--- config.mk ---
export PLATFORM = asap7
export DESIGN_NAME = aha_reset_req_ctrl
export DESIGN_NICKNAME = d
export VERILOG_FILES = /design/src/rtl/aha_reset_req_pkg.sv /design/src/rtl/aha_reset_req_lockup_filter.sv /design/src/rtl/aha_reset_req_ctrl.sv
export SDC_FILE = /design/constraint.sdc
export NUM_CORES = 1
export LEC_CHECK = 0
export BUFFER_PORTS_ARGS = -buffer_cell BUFx2_ASAP7_75t_R
export CAP_MARGIN = 10
export CORE_ASPECT_RATIO = 0.8
export CORE_MARGIN = 1
export CORE_UTILIZATION = 60
export CORNER = WC
export CTS_CLUSTER_SIZE = 28
export DETAILED_ROUTE_END_ITERATION = 7
export MAX_ROUTING_LAYER = M5
export PLACE_DENSITY = 0.86
export SLEW_MARGIN = 30
export SYNTH_ARGS = -nofsm -noshare
export SYNTH_HDL_FRONTEND = slang
export SYNTH_SLANG_ARGS = --single-unit
--- constraint.sdc ---
# times in ps, capacitances in fF
create_clock -name MASTER_CLK -period 975 [get_ports MASTER_CLK]
set_input_delay 146.25 -clock MASTER_CLK [delete_from_list [all_inputs] [get_ports MASTER_CLK]]
set_output_delay 146.25 -clock MASTER_CLK [all_outputs]
set_load 2 [all_outputs]
--- src/rtl/aha_reset_req_pkg.sv ---
// Shared types and constants for the reset-request aggregator.
// Optional pending-request storage is enabled by defining AHA_RST_REQ_PENDING_EN.
package aha_reset_req_pkg;

   // Width of the reset-cause vector and the bit position of each source
   localparam int CAUSE_W      = 4;
   localparam int CAUSE_CPU    = 0;
   localparam int CAUSE_WDOG   = 1;
   localparam int CAUSE_LOCKUP = 2;
   localparam int CAUSE_SW     = 3;

   typedef logic [CAUSE_W-1:0] cause_t;

   typedef enum logic [1:0] {
      IDLE    = 2'd0,
      ASSERT  = 2'd1,
      HOLDOFF = 2'd2
   } state_t;

   // 8-bit increment that sticks at all-ones
   function automatic logic [7:0] sat_inc8(input logic [7:0] v);
      return (v == 8'hFF) ? v : v + 8'd1;
   endfunction

endpackage

--- src/rtl/aha_reset_req_lockup_filter.sv ---
// LOCKUP persistence filter: only a LOCKUP held for LOCKUP_DELAY consecutive
// cycles produces a reset trigger. The count is cleared whenever LOCKUP drops
// and whenever the parent starts a new pulse, so one lockup episode cannot
// retrigger straight after its own pulse.
module aha_reset_req_lockup_filter
   import aha_reset_req_pkg::*;
#(
   parameter int LOCKUP_DELAY = 1024
) (
   input  logic MASTER_CLK,
   input  logic MASTER_RESET,
   input  logic lockup,
   input  logic lockup_reset_en,
   input  logic cnt_clr,
   output logic lock_trig
);

   localparam logic [15:0] DELAY16 = 16'(LOCKUP_DELAY);
   localparam logic [16:0] DELAY17 = 17'(LOCKUP_DELAY);

   logic [15:0] cnt_reg;
   logic [15:0] cnt_next;
   logic [16:0] cnt_plus1;

   // Next count: clear on LOCKUP low or pulse start, else saturating increment
   always_comb begin
      cnt_next  = cnt_reg;
      cnt_plus1 = {1'b0, cnt_reg} + 17'd1;
      if (cnt_clr || !lockup) begin
         cnt_next = '0;
      end else if (cnt_reg < DELAY16) begin
         cnt_next = cnt_reg + 16'd1;
      end
   end

   // Persistence counter register
   always_ff @(posedge MASTER_CLK) begin
      if (MASTER_RESET) begin
         cnt_reg <= '0;
      end else begin
         cnt_reg <= cnt_next;
      end
   end

   // The current cycle counts, so the trigger fires on the DELAY-th high cycle
   assign lock_trig = lockup_reset_en & lockup & (cnt_plus1 >= DELAY17);

endmodule

--- src/rtl/aha_reset_req_ctrl.sv ---
// Reset-request aggregator in front of the platform controller SYSRESETREQ.
// Merges CPU, watchdog, persistent-lockup and software requests, stretches
// each accepted request to PULSE_CYCLES, then holds off HOLDOFF_CYCLES.
// Define AHA_RST_REQ_PENDING_EN to remember requests that arrive while busy
// and replay them directly after the hold-off window.
module aha_reset_req_ctrl
   import aha_reset_req_pkg::*;
#(
   parameter int PULSE_CYCLES   = 16,
   parameter int HOLDOFF_CYCLES = 32,
   parameter int LOCKUP_DELAY   = 1024
) (
   input  logic         MASTER_CLK,
   input  logic         MASTER_RESET,
   input  logic         SYSRESETREQ_IN,
   input  logic         WDOG_RESET_REQ,
   input  logic         LOCKUP,
   input  logic         LOCKUP_RESET_EN,
   input  logic         SW_RESET_REQ,
   input  logic         CAUSE_CLR,
   output logic         SYSRESETREQ_OUT,
   output logic [3:0]   RESET_CAUSE,
   output logic [7:0]   RESET_COUNT,
   output logic         BUSY
);

   localparam logic [7:0] PULSE_LOAD   = 8'(PULSE_CYCLES - 1);
   localparam logic [7:0] HOLDOFF_LOAD = 8'(HOLDOFF_CYCLES - 1);

   state_t      state_reg;
   state_t      state_next;
   logic [7:0]  cnt_reg;
   logic [7:0]  cnt_next;
   logic        out_reg;
   logic        out_next;
   logic        busy_reg;
   logic        busy_next;
   cause_t      cause_reg;
   cause_t      cause_next;
   logic [7:0]  count_reg;
   logic [7:0]  count_next;

   logic        lock_trig;
   cause_t      src_vec;
   logic        trig;
   cause_t      capture_vec;
   logic        enter_assert;

   aha_reset_req_lockup_filter #(
      .LOCKUP_DELAY (LOCKUP_DELAY)
   ) u_lockup_filter (
      .MASTER_CLK      (MASTER_CLK),
      .MASTER_RESET    (MASTER_RESET),
      .lockup          (LOCKUP),
      .lockup_reset_en (LOCKUP_RESET_EN),
      .cnt_clr         (enter_assert),
      .lock_trig       (lock_trig)
   );

   // Per-source request vector for this cycle, laid out as the cause bits
   always_comb begin
      src_vec               = '0;
      src_vec[CAUSE_CPU]    = SYSRESETREQ_IN;
      src_vec[CAUSE_WDOG]   = WDOG_RESET_REQ;
      src_vec[CAUSE_LOCKUP] = lock_trig;
      src_vec[CAUSE_SW]     = SW_RESET_REQ;
   end

   assign trig = |src_vec;

`ifdef AHA_RST_REQ_PENDING_EN
   logic   pend_flag_reg;
   logic   pend_flag_next;
   cause_t pend_vec_reg;
   cause_t pend_vec_next;

   // Collect requests seen while busy; consumed when the replay pulse starts
   always_comb begin
      pend_flag_next = pend_flag_reg;
      pend_vec_next  = pend_vec_reg;
      if (enter_assert) begin
         pend_flag_next = 1'b0;
         pend_vec_next  = '0;
      end else if ((state_reg != IDLE) && trig) begin
         pend_flag_next = 1'b1;
         pend_vec_next  = pend_vec_reg | src_vec;
      end
   end

   // Pending storage registers
   always_ff @(posedge MASTER_CLK) begin
      if (MASTER_RESET) begin
         pend_flag_reg <= 1'b0;
         pend_vec_reg  <= '0;
      end else begin
         pend_flag_reg <= pend_flag_next;
         pend_vec_reg  <= pend_vec_next;
      end
   end
`endif

   // FSM next state, window counter and cause/count capture on pulse start
   always_comb begin
      state_next   = state_reg;
      cnt_next     = cnt_reg;
      capture_vec  = '0;
      enter_assert = 1'b0;
      case (state_reg)
         IDLE: begin
            if (trig) begin
               state_next   = ASSERT;
               cnt_next     = PULSE_LOAD;
               capture_vec  = src_vec;
               enter_assert = 1'b1;
            end
         end
         ASSERT: begin
            if (cnt_reg == 8'd0) begin
               state_next = HOLDOFF;
               cnt_next   = HOLDOFF_LOAD;
            end else begin
               cnt_next = cnt_reg - 8'd1;
            end
         end
         HOLDOFF: begin
            if (cnt_reg == 8'd0) begin
`ifdef AHA_RST_REQ_PENDING_EN
               // A request collected during the window (or arriving now)
               // restarts the pulse immediately, without an IDLE cycle
               if (pend_flag_reg || trig) begin
                  state_next   = ASSERT;
                  cnt_next     = PULSE_LOAD;
                  capture_vec  = pend_vec_reg | src_vec;
                  enter_assert = 1'b1;
               end else begin
                  state_next = IDLE;
               end
`else
               state_next = IDLE;
`endif
            end else begin
               cnt_next = cnt_reg - 8'd1;
            end
         end
         default: begin
            state_next = IDLE;
            cnt_next   = '0;
         end
      endcase
   end

   // Registered outputs derived from where the FSM will be next cycle
   always_comb begin
      out_next   = (state_next == ASSERT);
      busy_next  = (state_next != IDLE);
      // A clear in the same cycle as a capture leaves only the new causes
      cause_next = (CAUSE_CLR ? cause_t'(0) : cause_reg) | capture_vec;
      count_next = enter_assert ? sat_inc8(count_reg) : count_reg;
   end

   // State and output registers
   always_ff @(posedge MASTER_CLK) begin
      if (MASTER_RESET) begin
         state_reg <= IDLE;
         cnt_reg   <= '0;
         out_reg   <= 1'b0;
         busy_reg  <= 1'b0;
         cause_reg <= '0;
         count_reg <= '0;
      end else begin
         state_reg <= state_next;
         cnt_reg   <= cnt_next;
         out_reg   <= out_next;
         busy_reg  <= busy_next;
         cause_reg <= cause_next;
         count_reg <= count_next;
      end
   end

   assign SYSRESETREQ_OUT = out_reg;
   assign BUSY            = busy_reg;
   assign RESET_CAUSE     = cause_reg;
   assign RESET_COUNT     = count_reg;

endmodule

### After elaboration in Yosys (flattened, before gate mapping)

Index checks and enable logic that the tools add are counted.
Widths: inputs -> output; s select.

| word-level totals | value |
|---|---|
| flip-flop bits (word level) | 40 |
| input port bits | 8 |
| logic and storage cells | 45 |
| output and inout bits | 14 |

| cells by class | value |
|---|---|
| mux-type cells | 13 |
| bitwise operators | 4 |
| $add $sub $neg | 4 |
| reductions and logical operators | 9 |
| $lt $le $gt $ge | 2 |
| equal/unequal tests | 6 |

Operators with widths:

| kind | count |
|---|---|
| $mux 8 | 3 |
| $pmux 8 s3 | 1 |
| $add 16x1->17 const B | 1 |
| $ge 17x11->1 const B | 1 |
| $add 16x1->16 const B | 1 |
| $lt 16x11->1 const B | 1 |
| $mux 4 | 3 |
| $add 8x1->8 const B | 1 |
| $eq 8x8->1 const B | 1 |
| $logic_not 8->1 | 1 |
| $sub 8x1->8 const B | 1 |
| $mux 2 | 3 |
| $pmux 2 s3 | 1 |
| $eq 2x1->1 const B | 2 |
| $ne 2x2->1 const B | 2 |
| $or 4x4->4 | 1 |
| $reduce_and 2->1 | 2 |
| $reduce_or 4->1 | 1 |
| $and 1x1->1 | 2 |
| $eq 2x2->1 const B | 1 |
| $logic_not 2->1 | 1 |
| $mux 1 | 2 |
| $reduce_bool 2->1 | 1 |
| $reduce_or 2->1 | 1 |
| 3 further kinds | 3 |

### Longest topological paths before layout

| logic depth | value |
|---|---|
| depth in word-level cells | 8 |
| depth in mapped cells | 9 |
| gate-level depth less buffers | 7 |

### Hierarchy

A second synthesis with hierarchy kept.

| unflattened totals | value |
|---|---|
| cells, all modules | 215 |
| area, all modules | 28.212 sq um |

Modules (own cells, without submodules):

| module | times used | sequential area each (sq um) | cells each | area each (sq um) |
|---|---|---|---|---|
| aha_reset_req_ctrl | 1 | 6.707 | 146 | 18.079 |
| aha_reset_req_lockup_filter | 1 | 4.666 | 69 | 10.133 |

### Worst setup path before layout

Ideal clock, no wire load.

| path | value |
|---|---|
| path kind | register -> register |
| start point | reg u_lockup_filter.cnt_reg[3] |
| end point | reg count_reg[6] (netlist: RESET_COUNT[6]) |
| clock period less this slack | 578.9 ps |
| stages on the path, launching flop included | 10 |
| required time | 967.1 ps |
| data arrival time | 570.9 ps |
| setup time | 7.9 ps |
| path buffers | 2 |
| setup slack | 396.1 ps |
| cells stage by stage | DFFHQNx1 OR5x1 BUFx6f OR4x1 XNOR2x1 AND2x2 AO221x2 OR5x1 OA211x2 BUFx6f |

| between the ends | value |
|---|---|
| word-level cells in the longest chain between the ends | 7 |

Ends and longest elaborated chain:

| element | line | text |
|---|---|---|
| from (decl) | aha_reset_req_lockup_filter.sv:21 | `logic [15:0] cnt_reg;` |
| from (signal assigned) | aha_reset_req_lockup_filter.sv:41 | `cnt_reg <= cnt_next;` |
| $add 16x1->17 | aha_reset_req_lockup_filter.sv:28 | `cnt_plus1 = {1'b0, cnt_reg} + 17'd1;` |
| $ge 17x11->1 | aha_reset_req_lockup_filter.sv:46 | `assign lock_trig = lockup_reset_en & lockup & (cnt_plus1 >= DELAY17);` |
| $and 1x1->1 | aha_reset_req_lockup_filter.sv:46 |  |
| $reduce_or 4->1 | aha_reset_req_ctrl.sv:69 | `assign trig = \|src_vec;` |
| $mux 1 | aha_reset_req_ctrl.sv:110 | `if (trig) begin` |
| $mux 1 | aha_reset_req_ctrl.sv:108 | `case (state_reg)` |
| $reduce_and 2->1 (no line) | -- |  |
| to (signal assigned) | aha_reset_req_ctrl.sv:176 | `count_reg <= count_next;` |
| to (decl) | aha_reset_req_ctrl.sv:40 | `logic [7:0] count_reg;` |

No other way between the ends.
A chain may end at the register's enable or synchronous reset.

### Final worst setup path

| path | value |
|---|---|
| start point | reg u_lockup_filter.cnt_reg[0] |
| end point | reg u_lockup_filter.cnt_reg[4] |

| between the ends | value |
|---|---|
| word-level cells in the longest chain between the ends | 8 |
| elaborated cells between the ends (all ways) | 10 |
| those cells by class | add/sub (2); order compare (2); mux (2); bitwise (1); reduce/logical (3) |

Ends and longest elaborated chain:

| element | line | text |
|---|---|---|
| $add 16x1->17 | aha_reset_req_lockup_filter.sv:28 |  |
| $ge 17x11->1 | aha_reset_req_lockup_filter.sv:46 |  |
| $and 1x1->1 | aha_reset_req_lockup_filter.sv:46 |  |
| $reduce_or 4->1 | aha_reset_req_ctrl.sv:69 |  |
| $mux 1 | aha_reset_req_ctrl.sv:110 |  |
| $mux 1 | aha_reset_req_ctrl.sv:108 |  |
| $logic_or 1x1->1 | aha_reset_req_lockup_filter.sv:29 | `if (cnt_clr \|\| !lockup) begin` |
| $reduce_or 2->1 (no line) | -- |  |

Parallel ways exist; a longest one is shown, timed or not.

==> report_table.html <==
<table>
<tr><th>Metric</th><th>Value</th></tr>
<tr><th colspan="2">Critical path</th></tr>
<tr><td>Crit path cell chain</td><td>OR5x1 &gt; OR4x1 &gt; XNOR2x1 &gt; AND2x2 &gt; AO221x2 &gt; AND3x1 &gt; AND3x1</td></tr>
<tr><td>Startpoint kind of the worst setup timing path</td><td>flip-flop</td></tr>
<tr><td>Data required time of the critical path</td><td>1041 ps</td></tr>
<tr><td>Reg2reg start</td><td>u_lockup_filter.cnt_reg[0]</td></tr>
<tr><td>Worst setup path class</td><td>reg2reg</td></tr>
<tr><td>Family with the most delay on the worst path</td><td>simple AND/OR/NAND/NOR gates</td></tr>
<tr><td>CP bufs+invs</td><td>0</td></tr>
<tr><td>Data arrival time of the critical path</td><td>691 ps</td></tr>
<tr><td>Cell with the largest stage delay on the worst path</td><td>DFFHQNx1_ASAP7_75t_R</td></tr>
<tr><td>Critical path origin</td><td>u_lockup_filter.cnt_reg[0]</td></tr>
<tr><td>Most frequent cell on the critical path</td><td>AND3x1_ASAP7_75t_R</td></tr>
<tr><td>Largest driver fanout on the critical path</td><td>15</td></tr>
<tr><td>Critical path capture point type</td><td>flip-flop</td></tr>
<tr><td>Maximum cell stage delay along the critical path</td><td>119 ps</td></tr>
<tr><th colspan="2">Layout</th></tr>
<tr><td>Fraction of final layout cells with drive strength greater than 1</td><td>28.9%</td></tr>
<tr><td>Final-stage net count</td><td>263</td></tr>
<tr><td>Post-route non-filler standard cell count</td><td>302</td></tr>
<tr><td>Most frequent cells in the layout</td><td>DFFHQNx1_ASAP7_75t_R (39), INVx1_ASAP7_75t_R (29), BUFx2_ASAP7_75t_R (27)</td></tr>
<tr><td>Final instance area</td><td>33.3 um2</td></tr>
<tr><td>Most common cell after layout, fill and taps aside</td><td>DFFHQNx1_ASAP7_75t_R</td></tr>
<tr><td>Synthesis-to-layout area growth</td><td>7.22%</td></tr>
<tr><td>Number of antenna diodes</td><td>0</td></tr>
<tr><td>Max FFs per register</td><td>16</td></tr>
<tr><th colspan="2">Power and ir drop</th></tr>
<tr><td>Net switching share of the total power</td><td>32.0%</td></tr>
<tr><td>Power per Cell Area</td><td>2520 nW/um2</td></tr>
<tr><td>Flop pwr share</td><td>52.9%</td></tr>
<tr><td>Leakage component of the power</td><td>0.393 uW</td></tr>
<tr><td>Cell-internal power</td><td>56.7 uW</td></tr>
<tr><td>Max VDD drop</td><td>0.00121 V</td></tr>
<tr><td>Portion of total power attributed to combinational logic</td><td>25.9%</td></tr>
<tr><td>Switching power</td><td>26.9 uW</td></tr>
<tr><td>Part of the power in the clock network</td><td>21.1%</td></tr>
<tr><th colspan="2">STA</th></tr>
<tr><td>Setup repair after global routing missed its margin</td><td>no</td></tr>
<tr><td>Highest achievable clock rate</td><td>1600 MHz</td></tr>
<tr><td>Final Setup Violations</td><td>0</td></tr>
<tr><td>Clock period minus final worst setup slack</td><td>625 ps</td></tr>
<tr><td>Slew @ Worst Pin</td><td>205 ps</td></tr>
<tr><td>WHS</td><td>83.4 ps</td></tr>
<tr><td>Total Negative Setup Slacks</td><td>0 ps</td></tr>
<tr><td>Worst Slack Setup Final</td><td>350 ps</td></tr>
<tr><td>Headroom to the max-slew limit</td><td>35.9%</td></tr>
<tr><td>Share of the cycle needed by the critical path after routing</td><td>64.1%</td></tr>
<tr><td>Max-slew violation count</td><td>0</td></tr>
<tr><td>Final Hold Vio Count</td><td>0</td></tr>
<tr><td>Setup clock skew after layout</td><td>8.58 ps</td></tr>
<tr><th colspan="2">CTS</th></tr>
<tr><td>CTS Sinks</td><td>39</td></tr>
<tr><td>CTS resizes</td><td>0</td></tr>
<tr><td>Count of buffers added by post-CTS timing repair for setup</td><td>0</td></tr>
<tr><td>Number of hold-repair buffers added at the cts stage</td><td>0</td></tr>
<tr><td>Deepest clock path buffer count</td><td>2</td></tr>
<tr><td>TritonCTS buffer count</td><td>5</td></tr>
<tr><td>Clock-pin slew on the worst setup and hold paths</td><td>56 ps</td></tr>
<tr><td>TritonCTS clock tree</td><td>done</td></tr>
<tr><td>Root cell of the clock tree</td><td>BUFx2_ASAP7_75t_R</td></tr>
<tr><td>Clock latency on the worst-skew pair</td><td>81 ps</td></tr>
<tr><td>Number of H-tree branching levels</td><td>2</td></tr>
<tr><th colspan="2">Hold path</th></tr>
<tr><td>Class of the tightest hold or removal check</td><td>reg2reg</td></tr>
<tr><td>Hold wc startpoint</td><td>RESET_COUNT[7]</td></tr>
<tr><th colspan="2">Logic synthesis</th></tr>
<tr><td>Synthesized netlist cell count</td><td>241</td></tr>
<tr><td>Synth async-reset ratio</td><td>0%</td></tr>
<tr><td>Netlist cell types</td><td>33</td></tr>
<tr><td>Most used DFF post-synth</td><td>DFFHQNx1_ASAP7_75t_R</td></tr>
<tr><td>Post-synthesis cell area</td><td>31.1 um2</td></tr>
<tr><td>Synthesis Warnings</td><td>1</td></tr>
<tr><td>Synth Register Bits</td><td>39</td></tr>
<tr><td>Net count of the mapped netlist</td><td>249</td></tr>
<tr><td>Portion of the post-synthesis area used by sequential elements</td><td>36.6%</td></tr>
<tr><td>Post-Syn Area per Cell</td><td>0.129 um2</td></tr>
<tr><th colspan="2">Routing</th></tr>
<tr><td>Post-detailed-routing wire length</td><td>499 um</td></tr>
<tr><td>First-pass iteration count of the detailed router</td><td>3</td></tr>
<tr><td>WL M2</td><td>218 um</td></tr>
<tr><td>Via Count</td><td>2,125</td></tr>
<tr><td>Violation count after the first detailed-route iteration</td><td>42</td></tr>
<tr><td>M3 Wirelength</td><td>219 um</td></tr>
<tr><td>Per-cell via count in the routed design</td><td>7.04</td></tr>
<tr><td>DRT antenna net count</td><td>0</td></tr>
<tr><td>Drc violations</td><td>0</td></tr>
<tr><td>DR WL/cell</td><td>1.65 um</td></tr>
<tr><td>M4 routed WL</td><td>51 um</td></tr>
<tr><th colspan="2">GRT</th></tr>
<tr><td>Largest net degree at the start of global routing</td><td>19</td></tr>
<tr><td>First-pass GRT wire length</td><td>853 um</td></tr>
<tr><td>Overall global routing resource usage</td><td>10.2%</td></tr>
<tr><td>Overflow left after global routing</td><td>0</td></tr>
<tr><td>Number of global-route vias before repair</td><td>1,944</td></tr>
<tr><th colspan="2">Placement</th></tr>
<tr><td>Routability-driven placement congestion ratio</td><td>0.575</td></tr>
<tr><td>Input/output buffers</td><td>21</td></tr>
<tr><td>DP Worst Slack</td><td>354 ps</td></tr>
<tr><td>Post-placement cell area</td><td>32.8 um2</td></tr>
<tr><td>Cell Count Post-Placement</td><td>294</td></tr>
<tr><td>Detailed placement HPWL</td><td>376 um</td></tr>
<tr><th colspan="2">Die</th></tr>
<tr><td>Die footprint</td><td>84.8 um2</td></tr>
<tr><td>Total core area</td><td>49.6 um2</td></tr>
<tr><td>Boundary Pins</td><td>22</td></tr>
<tr><td>Chip height</td><td>8.44 um</td></tr>
<tr><td>Total number of placement rows</td><td>23</td></tr>
<tr><td>Die span in x</td><td>10.0 um</td></tr>
<tr><td>Initial Utilization</td><td>62.7%</td></tr>
<tr><th colspan="2">Run status</th></tr>
<tr><td>Run status</td><td>complete, no violations</td></tr>
<tr><th colspan="2">Flow run</th></tr>
<tr><td>Number of violations of the max-capacitance limit</td><td>0</td></tr>
</table>
==> cell type report <==
class / count / area, um2
Clock buffer: 6 / 0.437
Clock inverter: 2 / 0.146
Fill cell: 270 / 16.3
Inverter: 29 / 1.27
Multi-Input combinational cell: 159 / 17.2
Sequential cell: 39 / 11.4
Tap cell: 46 / 1.34
Timing Repair Buffer: 21 / 1.53
==> power by group through the flow <==
| stage | combinational (uW) | clock [uW] | sequential (uW) |
|---|---|---|---|
| 6_report | 21.8 | 17.7 | 44.4 |
| 5_1_grt | 22.9 | 19.3 | 44.7 |
| 4_1_cts | 21.8 | 18.0 | 44.4 |
| 3_5_place_dp | 21.8 | 0 | 46.0 |
| 3_3_place_gp | 21.6 | 0 | 45.9 |
| 2_1_floorplan | 20.3 | 0 | 44.8 |
==> kinds of logic (layout without fill, tap and decap cells) <==
group / Yosys count / in the layout / share of synthesized area (%)
compound gates: 55 / 55 / 20.6
xor+xnor: 9 / 9 / 4.69
fa+ha+maj: 1 / 1 / 0.422
buf+inv: 43 / 58 / 7.97
flops: 39 / 39 / 36.6
simple gates: 94 / 94 / 29.7
==> worst paths after layout <==
| path | end | slack [ps] | depth (start not counted) |
|---|---|---|---|
| worst max-delay path | u_lockup_filter.cnt_reg[4] | 350 | 7 |
| worst min-delay path | RESET_COUNT[7] | 83 | 1 |
| worst max register to register | u_lockup_filter.cnt_reg[4] | 350 | 7 |
| worst min register to register | RESET_COUNT[7] | 83 | 1 |
==> metal layers <==
| metal | global-route usage (%) | vias up | part of all wire [%] |
|---|---|---|---|
| M3 | 14.1 | 106 | 44 |
| M4 | 2.91 | 13 | 10 |
| M2 | 18.9 | 1139 | 44 |
| M5 | 2.51 | 0 | 1.8 |
| M6 | - | 0 | 0 |
| M1 | - | 867 | - |
| M7 | - | - | 0 |
==> worst reg2reg max path, stage by stage, from the launching register on <==
cell and delay (ps):
DFFHQNx1_ASAP7_75t_R 119, OR5x1_ASAP7_75t_R 113, OR4x1_ASAP7_75t_R 78, XNOR2x1_ASAP7_75t_R 31
AND2x2_ASAP7_75t_R 39, AO221x2_ASAP7_75t_R 82, AND3x1_ASAP7_75t_R 93, AND3x1_ASAP7_75t_R 56
==> metrics by stage <==
stage	power (uW)	utilization [%]
finish	83.9	67.2
global route	86.9	67.2
CTS	84.3	67.2
detailed placement	67.8	66.0
global placement	67.5	66.0
floorplan	65.1	-
==> synthesized netlist by cell type, types with 3 or more instances <==
cell type | count | area share (%)
AO21x1_ASAP7_75t_R | 9 | 2.5
OAI21x1_ASAP7_75t_R | 10 | 3.8
OR5x1_ASAP7_75t_R | 5 | 1.9
OR3x1_ASAP7_75t_R | 9 | 2.5
AND4x1_ASAP7_75t_R | 4 | 1.3
NAND2x1_ASAP7_75t_R | 14 | 3.9
OR4x1_ASAP7_75t_R | 13 | 4.3
INVx1_ASAP7_75t_R | 29 | 4.1
XOR2x2_ASAP7_75t_R | 6 | 3.1
OA21x2_ASAP7_75t_R | 9 | 3.0
DFFHQNx1_ASAP7_75t_R | 39 | 37
NOR3x1_ASAP7_75t_R | 4 | 2.1
NOR2x1_ASAP7_75t_R | 11 | 3.1
AOI21x1_ASAP7_75t_R | 8 | 3.0
AND2x2_ASAP7_75t_R | 16 | 4.5
BUFx2_ASAP7_75t_R | 11 | 2.6
OA211x2_ASAP7_75t_R | 6 | 2.3
AO32x1_ASAP7_75t_R | 5 | 1.9
AOI211x1_ASAP7_75t_R | 3 | 1.7
AND3x1_ASAP7_75t_R | 12 | 3.4
No activity file was read; power rests on OpenSTA's default activity.
